--- src/rtl/uart_reg_pkg.sv ---
// Shared definitions for the UART register bank: header layout, control-word
// bit positions, FSM state encodings and the 8N1 frame builder.
package uart_reg_pkg;

  localparam int RW_BIT         = 7;
  localparam int ADDR_MSB       = 6;
  localparam int CTRL_ADDR      = 0;
  localparam int CTRL_EN_BIT    = 0;
  localparam int CTRL_START_BIT = 1;

  typedef enum logic [1:0] {
    ST_IDLE    = 2'd0,
    ST_WR_DATA = 2'd1,
    ST_TX_BYTE = 2'd2,
    ST_TX_GAP  = 2'd3
  } state_t;

  typedef enum logic [1:0] {
    RX_IDLE  = 2'd0,
    RX_START = 2'd1,
    RX_DATA  = 2'd2,
    RX_STOP  = 2'd3
  } rx_state_t;

  // Bit 0 is sent first: start bit, data LSB first, stop bit.
  function automatic logic [9:0] uart_frame(input logic [7:0] data);
    return {1'b1, data, 1'b0};
  endfunction

endpackage

--- src/rtl/uart_rx_byte.sv ---
// 8N1 UART byte receiver: synchronises rx_in, validates the start bit at
// mid-bit, samples data LSB first and flags a low stop bit as a frame error.
module uart_rx_byte
  import uart_reg_pkg::*;
#(
  parameter int CLKS_PER_BIT = 142
) (
  input  logic       clk_in,
  input  logic       rst_in,
  input  logic       rx_in,
  output logic [7:0] byte_out,
  output logic       valid_out,
  output logic       frame_err_out
);

  localparam int CNT_W = $clog2(CLKS_PER_BIT);
  localparam int HALF  = CLKS_PER_BIT / 2;

  logic            rx_meta_r;
  logic            rx_sync_r;
  logic            rx_prev_r;
  rx_state_t       state_r;
  logic [CNT_W-1:0] cnt_r;
  logic [2:0]      bit_r;
  logic [7:0]      shift_r;

  // Receiver state machine; only a falling edge (not a held-low line) starts a frame.
  always_ff @(posedge clk_in) begin
    if (rst_in) begin
      rx_meta_r     <= 1'b1;
      rx_sync_r     <= 1'b1;
      rx_prev_r     <= 1'b1;
      state_r       <= RX_IDLE;
      cnt_r         <= '0;
      bit_r         <= 3'd0;
      shift_r       <= 8'h00;
      byte_out      <= 8'h00;
      valid_out     <= 1'b0;
      frame_err_out <= 1'b0;
    end else begin
      rx_meta_r     <= rx_in;
      rx_sync_r     <= rx_meta_r;
      rx_prev_r     <= rx_sync_r;
      valid_out     <= 1'b0;
      frame_err_out <= 1'b0;
      case (state_r)
        RX_IDLE: begin
          cnt_r <= '0;
          if (rx_prev_r && !rx_sync_r) begin
            state_r <= RX_START;
          end
        end
        RX_START: begin
          if (cnt_r == CNT_W'(HALF - 1)) begin
            cnt_r   <= '0;
            bit_r   <= 3'd0;
            state_r <= rx_sync_r ? RX_IDLE : RX_DATA;
          end else begin
            cnt_r <= cnt_r + CNT_W'(1);
          end
        end
        RX_DATA: begin
          if (cnt_r == CNT_W'(CLKS_PER_BIT - 1)) begin
            cnt_r   <= '0;
            shift_r <= {rx_sync_r, shift_r[7:1]};
            if (bit_r == 3'd7) begin
              state_r <= RX_STOP;
            end else begin
              bit_r <= bit_r + 3'd1;
            end
          end else begin
            cnt_r <= cnt_r + CNT_W'(1);
          end
        end
        RX_STOP: begin
          if (cnt_r == CNT_W'(CLKS_PER_BIT - 1)) begin
            cnt_r   <= '0;
            state_r <= RX_IDLE;
            if (rx_sync_r) begin
              valid_out <= 1'b1;
              byte_out  <= shift_r;
            end else begin
              frame_err_out <= 1'b1;
            end
          end else begin
            cnt_r <= cnt_r + CNT_W'(1);
          end
        end
        default: state_r <= RX_IDLE;
      endcase
    end
  end

endmodule

--- src/rtl/uart_reg_bank_rw.sv ---
// UART-driven register bank: header byte selects read or write of one register;
// writes land atomically with a strobe, reads stream a header-time snapshot on tx_out.
module uart_reg_bank_rw
  import uart_reg_pkg::*;
#(
  parameter int  CLKS_PER_BIT = 142,
  parameter int  NUM_REGS     = 8,
  parameter int  REG_BYTES    = 2,
  parameter int  TIMEOUT_BITS = 20,
  localparam int REG_W        = 8 * REG_BYTES,
  localparam int ADDR_W       = $clog2(NUM_REGS)
) (
  input  logic                      clk_in,
  input  logic                      rst_in,
  input  logic                      rx_in,
  output logic                      tx_out,
  input  logic                      code_phase_done_in,
  output logic [NUM_REGS*REG_W-1:0] regs_out,
  output logic                      wr_strobe_out,
  output logic [ADDR_W-1:0]         wr_addr_out,
  output logic                      busy_out,
  output logic [7:0]                err_cnt_out
);

  localparam int GAP_LIMIT = TIMEOUT_BITS * CLKS_PER_BIT;
  localparam int GAP_W     = $clog2(GAP_LIMIT + 1);
  localparam int CNT_W     = $clog2(CLKS_PER_BIT);
  localparam int BIDX_W    = (REG_BYTES > 1) ? $clog2(REG_BYTES) : 1;

  logic [7:0]        rx_byte_s;
  logic              rx_valid_s;
  logic              rx_ferr_s;
  state_t            state_r;
  logic [REG_W-1:0]  regs_r [NUM_REGS];
  logic [REG_W-1:0]  shadow_r;
  logic [REG_W-1:0]  snap_r;
  logic [REG_W-1:0]  next_shadow_s;
  logic [REG_W-1:0]  rd_val_s;
  logic [ADDR_MSB:0] addr_r;
  logic [BIDX_W-1:0] byte_idx_r;
  logic [GAP_W-1:0]  gap_cnt_r;
  logic [CNT_W-1:0]  tx_cnt_r;
  logic [3:0]        tx_bit_r;
  logic [9:0]        tx_frame_r;
  logic              tx_r;
  logic              strobe_r;
  logic [ADDR_W-1:0] wr_addr_r;
  logic [7:0]        err_cnt_r;
  logic              hdr_ok_s;
  logic              addr_ok_s;
  logic              timeout_s;
  logic              err_inc_s;

  uart_rx_byte #(.CLKS_PER_BIT(CLKS_PER_BIT)) u_rx (
    .clk_in        (clk_in),
    .rst_in        (rst_in),
    .rx_in         (rx_in),
    .byte_out      (rx_byte_s),
    .valid_out     (rx_valid_s),
    .frame_err_out (rx_ferr_s)
  );

  assign next_shadow_s = REG_W'({shadow_r, rx_byte_s});
  assign hdr_ok_s      = ({1'b0, rx_byte_s[ADDR_MSB:0]} < 8'(NUM_REGS));
  assign addr_ok_s     = ({1'b0, addr_r} < 8'(NUM_REGS));
  assign timeout_s     = (gap_cnt_r == GAP_W'(GAP_LIMIT));

  // Read data for a header arriving this cycle; out-of-range reads return zero.
  always_comb begin
    rd_val_s = '0;
    if (hdr_ok_s) begin
      rd_val_s = regs_r[rx_byte_s[ADDR_W-1:0]];
    end else begin
      rd_val_s = '0;
    end
  end

  // Frame errors count in every state; timeouts only while collecting write data.
  always_comb begin
    err_inc_s = 1'b0;
    if (rx_ferr_s) begin
      err_inc_s = 1'b1;
    end else if (state_r == ST_WR_DATA && !rx_valid_s && timeout_s) begin
      err_inc_s = 1'b1;
    end else begin
      err_inc_s = 1'b0;
    end
  end

  // Command FSM, register file, TX shifter and error counter.
  always_ff @(posedge clk_in) begin
    if (rst_in) begin
      state_r    <= ST_IDLE;
      for (int k = 0; k < NUM_REGS; k++) regs_r[k] <= '0;
      shadow_r   <= '0;
      snap_r     <= '0;
      addr_r     <= '0;
      byte_idx_r <= '0;
      gap_cnt_r  <= '0;
      tx_cnt_r   <= '0;
      tx_bit_r   <= 4'd0;
      tx_frame_r <= 10'h3FF;
      tx_r       <= 1'b1;
      strobe_r   <= 1'b0;
      wr_addr_r  <= '0;
      err_cnt_r  <= 8'h00;
    end else begin
      strobe_r <= 1'b0;
      if (err_inc_s && err_cnt_r != 8'hFF) begin
        err_cnt_r <= err_cnt_r + 8'd1;
      end
      // A write to reg0 later in this block overrides the clear.
      if (code_phase_done_in) begin
        regs_r[CTRL_ADDR][CTRL_START_BIT] <= 1'b0;
      end
      case (state_r)
        ST_IDLE: begin
          if (rx_valid_s) begin
            addr_r     <= rx_byte_s[ADDR_MSB:0];
            byte_idx_r <= '0;
            gap_cnt_r  <= '0;
            if (rx_byte_s[RW_BIT]) begin
              tx_frame_r <= uart_frame(rd_val_s[REG_W-1 -: 8]);
              snap_r     <= rd_val_s << 4'd8;
              tx_r       <= 1'b0;
              tx_cnt_r   <= '0;
              tx_bit_r   <= 4'd0;
              state_r    <= ST_TX_BYTE;
            end else begin
              state_r <= ST_WR_DATA;
            end
          end
        end
        ST_WR_DATA: begin
          if (rx_ferr_s) begin
            state_r <= ST_IDLE;
          end else if (rx_valid_s) begin
            shadow_r  <= next_shadow_s;
            gap_cnt_r <= '0;
            if (byte_idx_r == BIDX_W'(REG_BYTES - 1)) begin
              if (addr_ok_s) begin
                regs_r[addr_r[ADDR_W-1:0]] <= next_shadow_s;
                strobe_r                   <= 1'b1;
                wr_addr_r                  <= addr_r[ADDR_W-1:0];
              end
              state_r <= ST_IDLE;
            end else begin
              byte_idx_r <= byte_idx_r + BIDX_W'(1);
            end
          end else if (timeout_s) begin
            state_r <= ST_IDLE;
          end else begin
            gap_cnt_r <= gap_cnt_r + GAP_W'(1);
          end
        end
        ST_TX_BYTE: begin
          if (tx_cnt_r == CNT_W'(CLKS_PER_BIT - 1)) begin
            tx_cnt_r <= '0;
            if (tx_bit_r == 4'd9) begin
              state_r <= ST_TX_GAP;
            end else begin
              tx_bit_r <= tx_bit_r + 4'd1;
              tx_r     <= tx_frame_r[tx_bit_r + 4'd1];
            end
          end else begin
            tx_cnt_r <= tx_cnt_r + CNT_W'(1);
          end
        end
        ST_TX_GAP: begin
          if (tx_cnt_r == CNT_W'(CLKS_PER_BIT - 1)) begin
            tx_cnt_r <= '0;
            if (byte_idx_r == BIDX_W'(REG_BYTES - 1)) begin
              state_r <= ST_IDLE;
            end else begin
              byte_idx_r <= byte_idx_r + BIDX_W'(1);
              tx_frame_r <= uart_frame(snap_r[REG_W-1 -: 8]);
              snap_r     <= snap_r << 4'd8;
              tx_bit_r   <= 4'd0;
              tx_r       <= 1'b0;
              state_r    <= ST_TX_BYTE;
            end
          end else begin
            tx_cnt_r <= tx_cnt_r + CNT_W'(1);
          end
        end
        default: state_r <= ST_IDLE;
      endcase
    end
  end

  for (genvar k = 0; k < NUM_REGS; k++) begin : g_regs_out
    assign regs_out[k*REG_W +: REG_W] = regs_r[k];
  end

  assign tx_out        = tx_r;
  assign wr_strobe_out = strobe_r;
  assign wr_addr_out   = wr_addr_r;
  assign busy_out      = (state_r != ST_IDLE);
  assign err_cnt_out   = err_cnt_r;

endmodule

--- config.mk ---
export PLATFORM = asap7
export DESIGN_NAME = uart_reg_bank_rw
export DESIGN_NICKNAME = d
export VERILOG_FILES = /design/src/rtl/uart_reg_pkg.sv /design/src/rtl/uart_rx_byte.sv /design/src/rtl/uart_reg_bank_rw.sv
export SDC_FILE = /design/constraint.sdc
export NUM_CORES = 1
export LEC_CHECK = 0
export BUFFER_PORTS_ARGS = -buffer_cell BUFx4_ASAP7_75t_R
export CORE_MARGIN = 2
export CORE_UTILIZATION = 40
export CORNER = TC
export CTS_CLUSTER_DIAMETER = 15
export DETAILED_ROUTE_END_ITERATION = 7
export SYNTH_ARGS = -nofsm -noshare
export SYNTH_HDL_FRONTEND = slang
export SYNTH_SLANG_ARGS = --single-unit
--- constraint.sdc ---
# times in ps, capacitances in fF
create_clock -name clk_in -period 415 [get_ports clk_in]
set_clock_uncertainty 20 [all_clocks]
set_input_delay 20.75 -clock clk_in [delete_from_list [all_inputs] [get_ports clk_in]]
set_output_delay 20.75 -clock clk_in [all_outputs]
set_load 2 [all_outputs]
==> results of run 1 <==
==> metal layers <==
metal | vias up | wire [um] | GRT usage (%)
M2 | 6880 | 1760 | 19.7
M7 | - | 0 | 0
M6 | 0 | 0 | 0
M1 | 4785 | - | -
M3 | 663 | 2010 | 16.0
M5 | 0 | 120 | 1.79
M4 | 132 | 386 | 2.37
==> cells in the mapped netlist, types with 16 or more instances <==
master / instances
OAI21x1: 137
OA211x2: 109
OR2x2: 22
OR3x1: 197
NOR2x1: 21
BUFx2: 86
NAND2x1: 134
AND4x1: 19
DFFHQNx1: 237
OR4x1: 16
INVx1: 198
AND2x2: 21
AO21x1: 31
AND3x1: 42
==> registers in the layout, indices dropped and copies added, names as in the netlist, 2 cells and up, named ones only <==
signal	cells
addr_r	7
gap_cnt_r	12
tx_bit_r	4
u_rx.byte_out	8
shadow_r	8
u_rx.state_r	2
u_rx.bit_r	3
tx_cnt_r	8
tx_frame_r	9
u_rx.cnt_r	8
wr_addr_out	3
snap_r	8
u_rx.shift_r	8
err_cnt_out	8
state_r	2
regs_r	128
==> power by group <==
group / switching, mW / total (mW) / internal, mW / leakage [nW]
logic: 0.0232 / 0.0416 / 0.0183 / 145
clock network: 0.253 / 0.607 / 0.355 / 10.7
registers: 0.00475 / 0.688 / 0.683 / 51.8
total: 0.281 / 1.34 / 1.06 / 207
==> area by class of cell <==
cell class	count	area, sq um
multi-input cells	809	81.6
inverters	199	8.73
well taps	150	4.37
clock buffers	49	7.79
repair buffers	190	18.8
flip-flops and latches	237	69.1
fillers	2121	224
clock inverters	2	0.394
==> repair_timing <==
action	in CTS	in global routing
hold buffers	15	0
endpoints found under the hold margin	54	0
gates resized for setup	0	0
endpoints found under the setup margin	0	0
==> cells in the final DEF, fill, tap and decap left out, drive strengths merged <==
master,n
AND2,21
AND3,42
AND4,19
AND5,1
AO21,31
AO221,3
AO31,1
AO32,8
AOI21,7
AOI211,3
BUF,239
CKINVDC,1
DFFHQN,237
INV,200
NAND2,134
NAND3,1
NOR2,21
NOR3,2
OA21,8
OA211,109
OA31,2
OAI21,137
OAI22,9
OR2,22
OR3,197
OR4,16
OR5,3
XNOR2,8
XOR2,4
==> how the worst min path moves through the flow <==
stage | start | slack, ps | to | cells past startpoint
finish | rx_in | 11 | u_rx.rx_meta_r | 7
global route | rx_in | 3 | u_rx.rx_meta_r | 7
CTS | rx_in | 4 | u_rx.rx_meta_r | 7
detailed placement | u_rx.rx_meta_r | 26 | u_rx.rx_sync_r | 1
global placement | u_rx.rx_meta_r | 27 | u_rx.rx_sync_r | 1
floorplan | rx_in | 11 | u_rx.rx_meta_r | 1
==> cells by family after synthesis <==
kind of cell	Yosys count	synth area share [%]
DFF	237	41.0
and+or+nand+nor	479	25.3
AOI/OAI and AO/OA	318	21.9
xor gates and xnor gates	12	1.14
buffers and inverters	304	10.7
==> worst register-to-register path, delay by kind of cell (launching register included) <==
family          cells  stage delay [ps]
simple gates        4              242
buf+inv             1               36
flops               1               76
compound gates      1               13
==> summary.txt, run 1 <==
STA
  – Final hold slack: ~11 ps
  – RSZ-0062 raised after global routing: no
  – Minimum clock period: 396 ps
  – Tcrit/Tclk final: a little over nine tenths
  – Max-slew headroom: between 10% and 20%
  – Least-Margin Pin Slew: about 270 ps
  – Setup ws final: between 15 and 20 ps
  – Max Clock Freq: between 2 and 3 GHz
  – Final Max Tran Viols: 0
  – Sum Neg Setup Slack: 0 ps
  – # setup viols final: 0
  – Hold Fails Final Rpt: 0

CTS
  – Worst-Skew Late Latency: approximately 110 ps
  – Post-CTS Setup Bufs: 0
  – Clock-pin slew on the worst setup and hold paths: between 15 and 20 ps
  – CTS tree: built
  – CTS Buf Count: 30
  – CTS Sinks: 237
  – CTS H-tree lvls: 1
  – Clk buf depth: 3
  – Clock root buffer: BUFx4

Placed design
  – Placed insts: 1570
  – HPWL Detailed: just over 3000 um
  – Routability cong.: around 0.56
  – DP Area: approximately 180 sq um
  – Place WS: ~32 ps
  – Port bufs: 145

Critical path
  – Crit-path max FO: 16
  – CP max stage delay: roughly 94 ps
  – Startpoint types: register
  – Crit path top cell by count: AND4x1
  – FF-to-FF setup slack: 19 ps
  – CP Cell Sequence: INVx1, AND4x1, AND3x1, AND4x1, OR3x1, OAI21x1
  – CP delay by family, top: simple AND/OR/NAND/NOR gates
  – Worst path arrival time: around 470 ps
  – Worst setup path startpoint: u_rx.valid_out
  – Kind of critical path: reg2reg
  – Worst setup path endpoint: regs_r[5][1]
  – Worst EP required: 488 ps
  – Reg2reg start: u_rx.valid_out
  – FF-to-FF path depth: 6
  – Slowest stage cell, crit path: AND4x1
  – Buf+Inv Stages, Crit Path: 1
  – WP depth: 6
  – Worst Setup End Kind: register
  – Reg-to-reg endpoint: regs_r[5][1]

Drt
  – DRT iter0 DRCs: between 300 and 400
  – WL per Instance: between 2 and 3 um
  – Vias: approximately 12000
  – Antenna-violating nets left: 0
  – DRT Pass-1 Iters: 4
  – DR vias/cell: 7.62
  – Final wirelength: around 4300 um
  – Residual DRC: 0

Global route
  – Gr ovfl total: 0
  – Largest net degree at the start of global routing: slightly below 90
  – Global-route wire length before repair: 6400 um
  – Vias in the first global route: around 11000
  – Global Route Usage Sum: about 8.2%

Final layout
  – Layout cell share with drive strength beyond 1: 28.3%
  – Final core utilization: between 40% and 50%
  – Post-route cell area: 191 sq um
  – Fin cells: 1636
  – Layout Area Growth over Synthesis: 13.1%
  – Nets: ~1500
  – N_diodes: 0

Die
  – Row cnt: 75
  – Die height: between 20 and 25 um
  – Ports: 146
  – Core area: ~410 sq um
  – Width of the die: about 25 um
  – Initial Util: 40.7%
  – Die area: between 600 and 700 sq um

Power and ir drop
  – Worst VDD drop: 0.00258 V
  – Pwr Density: 7010 mW/mm^2
  – Static Leak: 207 nW
  – Final Total Pwr: 1.34 mW

Synth
  – Mean area per synthesized cell: approximately 0.12 sq um
  – Share of synthesized registers carrying an async set or reset: 0%
  – Net count after synthesis: 1354
  – Synth area leaders: DFFHQNx1 41%, OR3x1 10%, OAI21x1 9.5%
  – Mapped Cells: roughly 1400
  – Synth top area share: ~41%
  – Synth Cell Area: ~170 sq um
  – Dominant synthesized flop cell: DFFHQNx1
  – Count of cell types in the netlist: 33
  – Yosys reg bits: between 200 and 250
  – Sequential share of the synthesized area: roughly two fifths
  – Synth warn: 1
  – Post-synth top area cell: DFFHQNx1

Min path
  – Hold/Removal Path Class: in2reg

Outcome
  – Status: finished, final reports clean

Run
  – Max-Cap Viols: 0
Note: power is estimated with default switching activity, not from simulation.
==> run 2: changes to the inputs <==
--- a/config.mk
+++ b/config.mk
@@ -7,10 +7,11 @@
 export LEC_CHECK = 0
 export BUFFER_PORTS_ARGS = -buffer_cell BUFx4_ASAP7_75t_R
 export CORE_MARGIN = 2
-export CORE_UTILIZATION = 40
+export CORE_UTILIZATION = 59
 export CORNER = TC
 export CTS_CLUSTER_DIAMETER = 15
 export DETAILED_ROUTE_END_ITERATION = 7
+export PLACE_DENSITY = 0.82
 export SYNTH_ARGS = -nofsm -noshare
 export SYNTH_HDL_FRONTEND = slang
 export SYNTH_SLANG_ARGS = --single-unit
==> run 2 against run 1 <==
Combinational power fell by 2%; global-route usage increased by 2.0 points; setup slack better by 9.4 ps; first-iteration DRC count grew 2.1%; total power is essentially flat; final area fell by 0.51%; core utilization up 21 points; flip-flop and latch count did not move; maximum frequency up 2.4%; critical path type unchanged; highest routed layer is now M6.
==> summary.txt, run 2 (synthesized netlist as in run 1, its figures left out) <==
Critical path
  – Crit path top cell by count: AND3x1
  – CP max stage delay: just under 90 ps
  – Startpoint types: register
  – Worst path arrival time: 456 ps
  – Reg2reg start: u_rx.valid_out
  – Worst setup path startpoint: u_rx.valid_out
  – CP Cell Sequence: INVx1, AND4x1, AND3x1, AND3x1, OR3x1, OAI21x1
  – Worst EP required: between 400 and 500 ps
  – Slowest stage cell, crit path: AND3x1
  – Crit-path max FO: 16
  – Worst Setup End Kind: register
  – CP delay by family, top: simple AND/OR/NAND/NOR gates
  – Kind of critical path: reg2reg
  – Buf+Inv Stages, Crit Path: 1

STA
  – Least-Margin Pin Slew: 211 ps
  – Max Clock Freq: 2.59 GHz
  – Max-slew headroom: between 30% and 40%
  – Minimum clock period: approximately 390 ps
  – Setup ws final: around 28 ps
  – Final Max Tran Viols: 0
  – # setup viols final: 0
  – RSZ-0062 raised after global routing: no
  – Tcrit/Tclk final: between 90% and 100%
  – Sum Neg Setup Slack: 0 ps
  – Hold Fails Final Rpt: 0

Drt
  – DR vias/cell: about 7.7
  – Vias: 12500
  – DRT iter0 DRCs: between 300 and 400
  – WL per Instance: roughly 2.4 um
  – Final wirelength: between 3000 and 4000 um
  – Residual DRC: 0
  – DRT Pass-1 Iters: 4
  – Antenna-violating nets left: 0

Final layout
  – Post-route cell area: 190 sq um
  – N_diodes: 0
  – Most frequent cells in the layout: 235 x DFFHQNx1, 198 x INVx1, 197 x OR3x1
  – Largest regs: regs_r: 128 flops, gap_cnt_r: 12 flops, tx_frame_r: 9 flops
  – Nets: approximately 1500
  – Largest Register: regs_r
  – Layout Area Growth over Synthesis: 12.6%
  – Fin cells: roughly 1600
  – Max reg flops: between 100 and 150
  – Layout cell share with drive strength beyond 1: 28.2%
  – Commonest non-fill, non-tap cell in the layout: DFFHQNx1

Global route
  – Gr ovfl total: 0
  – Global-route wire length before repair: between 5000 and 6000 um
  – Global Route Usage Sum: between 10% and 20%
  – Vias in the first global route: 11100
  – Largest net degree at the start of global routing: a little under 80

Power and ir drop
  – Worst VDD drop: between 0.002 and 0.003 V
  – Pwr Density: between 7000 and 8000 mW/mm^2
  – Static Leak: between 200 and 250 nW
  – Final Total Pwr: around 1.3 mW

Die
  – Row cnt: 62
  – Ports: ~150
  – Width of the die: around 21 um
  – Core area: 282 sq um
  – Die area: around 440 sq um
  – Die height: ~21 um
  – Initial Util: ~60%

Min path
  – Min-Delay Startpoint: code_phase_done_in
  – Hold/Removal Path Class: in2reg

CTS
  – Hold_buf cts: 14
  – Clock root buffer: BUFx4
  – CTS tree: built
  – Clock-pin slew on the worst setup and hold paths: between 15 and 20 ps
  – CTS H-tree lvls: 1
  – Post-CTS Setup Bufs: 0
  – Clk buf depth: 3
  – CTS Buf Count: 28
  – CTS resizes: 0
  – CTS Sinks: between 200 and 250
  – Worst-Skew Late Latency: about 100 ps

Placed design
  – HPWL Detailed: between 2000 and 3000 um
  – Place WS: roughly 43 ps
  – Port bufs: about 150
  – DP Area: 181 sq um
  – Routability cong.: just under 0.6
  – Placed insts: between 1500 and 2000

Run
  – Max-Cap Viols: 0

Outcome
  – Status: finished, final reports clean
-- run 2: through the flow --
step | utilization, % | hold WS [ps]
6_report | 67.3 | 7.98
5_1_grt | 67.3 | 7.20
4_1_cts | 67.3 | 4.75
3_5_place_dp | 64.1 | 28.2
3_3_place_gp | 64.1 | 26.2
2_1_floorplan | - | 10.9
-- run 2: layer usage --
layer  share of wire (%)  track usage (%)  vias up  routed length [um]
M3                    48             20.8      912                1840
M2                    35             23.8     6647                1360
M1                     -                -     4784                   -
M5                   2.7             1.89        2                 103
M4                    14             3.23      134                 544
M7                     0                0        -                   0
M6                 0.052                0        0                   2
-- run 2: cell type report --
class	count	area [sq um]
repair buffers	190	18.7
multi-input cells	809	81.6
clock buffers	51	8.00
clock inverters	1	0.0729
flip-flops and latches	237	69.1
well taps	124	3.62
fillers	1471	92.2
inverters	199	8.72
-- run 2: final timing paths --
| path | endpoint | slack (ps) | cells after the start |
|---|---|---|---|
| hold reg to reg | u_rx.rx_sync_r | 26 | 1 |
| setup reg to reg | regs_r[1][9] | 28 | 6 |
| setup / recovery | regs_r[1][9] | 28 | 6 |
| hold / removal | regs_r[0][1] | 8 | 8 |
-- run 2: worst reg2reg max path: stages, from the launching register on --
cell and delay (ps):
DFFHQNx1 76, INVx1 36, AND4x1 42, AND3x1 61
AND3x1 90, OR3x1 40, OAI21x1 12
-- run 2: power by group --
group	switching (mW)	internal, mW
Sequential	0.00476	0.682
Combinational	0.0227	0.0178
Clock	0.246	0.362
Total	0.274	1.06
==> run 3: changes to the inputs <==
--- a/config.mk
+++ b/config.mk
@@ -7,11 +7,11 @@
 export LEC_CHECK = 0
 export BUFFER_PORTS_ARGS = -buffer_cell BUFx4_ASAP7_75t_R
 export CORE_MARGIN = 2
-export CORE_UTILIZATION = 59
+export CORE_UTILIZATION = 54
 export CORNER = TC
 export CTS_CLUSTER_DIAMETER = 15
 export DETAILED_ROUTE_END_ITERATION = 7
-export PLACE_DENSITY = 0.82
+export PLACE_DENSITY = 0.79
 export SYNTH_ARGS = -nofsm -noshare
 export SYNTH_HDL_FRONTEND = slang
 export SYNTH_SLANG_ARGS = --single-unit
==> constraint.sdc (replaced) <==
# times in ps, capacitances in fF
create_clock -name clk_in -period 345 [get_ports clk_in]
set_clock_uncertainty 20 [all_clocks]
set_input_delay 69 -clock clk_in [delete_from_list [all_inputs] [get_ports clk_in]]
set_output_delay 69 -clock clk_in [all_outputs]
set_load 2 [all_outputs]
==> run 3 against run 2 <==
Clock power grew 17%; final area increased by 1.2%; register-to-register slack got worse by 20 ps; largest power group unchanged; critical path depth stayed put; flip-flop and latch count is the same; critical path type unchanged; setup slack got worse by 20 ps; highest routed layer is now M5; maximum frequency grew 15%; critical endpoint is now regs_r[1][11]; combinational power is 28% higher; via count grew 2.6%; sequential share of layout area fell by 0.44 points; hold slack got worse by 0.19 ps.
==> summary.txt, run 3 (synthesized netlist as in run 1, its figures left out) <==
Outcome
  – Status: finished, final reports clean

Global route
  – Global Route Usage Sum: under 10%
  – Global-route wire length before repair: 6080 um
  – Gr ovfl total: 0
  – Vias in the first global route: 11300
  – Largest net degree at the start of global routing: 72

STA
  – Max Clock Freq: 2.97 GHz
  – Sum Neg Setup Slack: 0 ps
  – Hold Fails Final Rpt: 0
  – Minimum clock period: between 300 and 400 ps
  – Setup ws final: 7.87 ps
  – Max-slew headroom: approximately two fifths
  – RSZ-0062 raised after global routing: no
  – # setup viols final: 0
  – Final Max Tran Viols: 0
  – Tcrit/Tclk final: 97.7%
  – Least-Margin Pin Slew: between 150 and 200 ps

Die
  – Width of the die: 21.7 um
  – Die area: approximately 470 sq um
  – Core area: around 300 sq um
  – Die height: roughly 22 um
  – Row cnt: between 60 and 70
  – Ports: around 150
  – Initial Util: a little under three fifths

CTS
  – Clock root buffer: BUFx4
  – CTS tree: built
  – Worst-Skew Late Latency: between 100 and 150 ps
  – CTS Sinks: 237
  – Clock-pin slew on the worst setup and hold paths: between 15 and 20 ps
  – CTS Buf Count: 28
  – CTS H-tree lvls: 1
  – Clk buf depth: 3

Drt
  – WL per Instance: roughly 2.4 um
  – Routed wl M4: between 400 and 500 um
  – DRT Pass-1 Iters: 4
  – M3 wire length: ~2000 um
  – Antenna-violating nets left: 0
  – DR vias/cell: roughly 7.8
  – Top Layer Used: M5
  – Final wirelength: roughly 4000 um
  – DRT M2 WL: 1440 um
  – Residual DRC: 0
  – Vias: roughly 13000
  – DRT iter0 DRCs: roughly 410

Power and ir drop
  – Cell Int Power: roughly 1.3 mW
  – Worst VDD drop: around 0.0035 V
  – Static Leak: about 210 nW
  – Clock Power Share: between 40% and 50%
  – Pwr Density: slightly above 8000 mW/mm^2
  – Logic pwr share: under 10%
  – NetSw: between 300 and 400 uW
  – Reg power frac: 51.9%
  – Switching part of the total: around a fifth

Final layout
  – Layout cell share with drive strength beyond 1: just under 30%
  – Max reg flops: around 130
  – Nets: roughly 1500
  – Post-route cell area: around 190 sq um
  – Commonest non-fill, non-tap cell in the layout: DFFHQNx1
  – Largest regs: regs_r: 128 flops, gap_cnt_r: 12 flops, tx_frame_r: 9 flops
  – Most frequent cells in the layout: 235 x DFFHQNx1, 198 x INVx1, 196 x OR3x1
  – Largest Register: regs_r
  – Layout Area Growth over Synthesis: 13.9%
  – N_diodes: 0

Critical path
  – Worst EP required: 408 ps
  – Worst path arrival time: between 300 and 400 ps
  – Startpoint types: register
  – Crit-path max FO: 16
  – Reg2reg start: state_r[0]
  – Worst setup path startpoint: state_r[0]
  – Kind of critical path: reg2reg
  – Worst Setup End Kind: register

Placed design
  – Routability cong.: just under 0.6
  – Port bufs: ~150
  – HPWL Detailed: 2850 um
  – DP Area: between 150 and 200 sq um
  – Place WS: around 17 ps

Run
  – Max-Cap Viols: 0

Min path
  – Hold/Removal Path Class: in2reg
  – Min-Delay Startpoint: code_phase_done_in
==> run 3: cell types whose count changed in the layout (fill, tap and decap cells not counted), moves of 2 or more <==
cell / previous run / this run
BUFx3: 28 / 42
BUFx6f: 3 / 14
BUFx2: 20 / 17
BUFx4f: 9 / 7
==> run 3: power by group through the flow <==
stage	Combinational, mW	Clock (mW)	Sequential (mW)
floorplan	0.0439	0	0.853
global placement	0.0498	0	0.853
CTS	0.0518	0.716	0.826
detailed placement	0.0505	0	0.853
finish	0.0519	0.714	0.826
global route	0.0540	0.743	0.824
==> run 3: layout make-up <==
type,instances,area [sq um]
clock buffer,52,7.84
fill,1566,112
inverter,199,8.72
multi-input combinational,809,81.7
sequential,237,69.1
tap,128,3.73
timing repair buffer,208,21.1
==> run 3: routing by layer <==
| metal | up-vias | track usage (%) |
|---|---|---|
| M1 | 4820 | - |
| M2 | 6908 | 22.3 |
| M3 | 934 | 20.1 |
| M4 | 143 | 2.57 |
| M5 | 0 | 1.94 |
| M6 | 0 | 0 |
| M7 | - | 0 |
==> run 3: stage by stage <==
step,std cells,util (%),hold WS (ps),total power [mW]
after floorplan,1350,-,25.7,0.897
after global placement,1570,60.2,25.8,0.903
after detailed placement,1570,60.2,26.8,0.903
after CTS,1630,63.1,4.60,1.59
after global routing,1633,63.2,2.93,1.62
final,1633,63.2,7.79,1.59
==> run 3: timing repair <==
item                                   CTS  global route
gates resized for setup                  2             4
pin swaps                                0             1
endpoints found under the hold margin    5             0
setup endpoints to repair                1            67
setup buffers                            2             3
hold buffers                             6             0
==> run 3: critical path, stage by stage (launching register included) <==
cell	delay, ps
DFFHQNx1	58
BUFx3	26
OR4x1	43
OR3x1	38
OR3x2	45
OR2x2	60
OAI21x1	24
==> run 3: path summary, 6_finish.rpt <==
path	endpoint	slack, ps	cells after the start
setup reg to reg	regs_r[1][11]	8	6
hold reg to reg	u_rx.rx_sync_r	23	1
hold / removal	regs_r[0][1]	8	5
setup / recovery	regs_r[1][11]	8	6
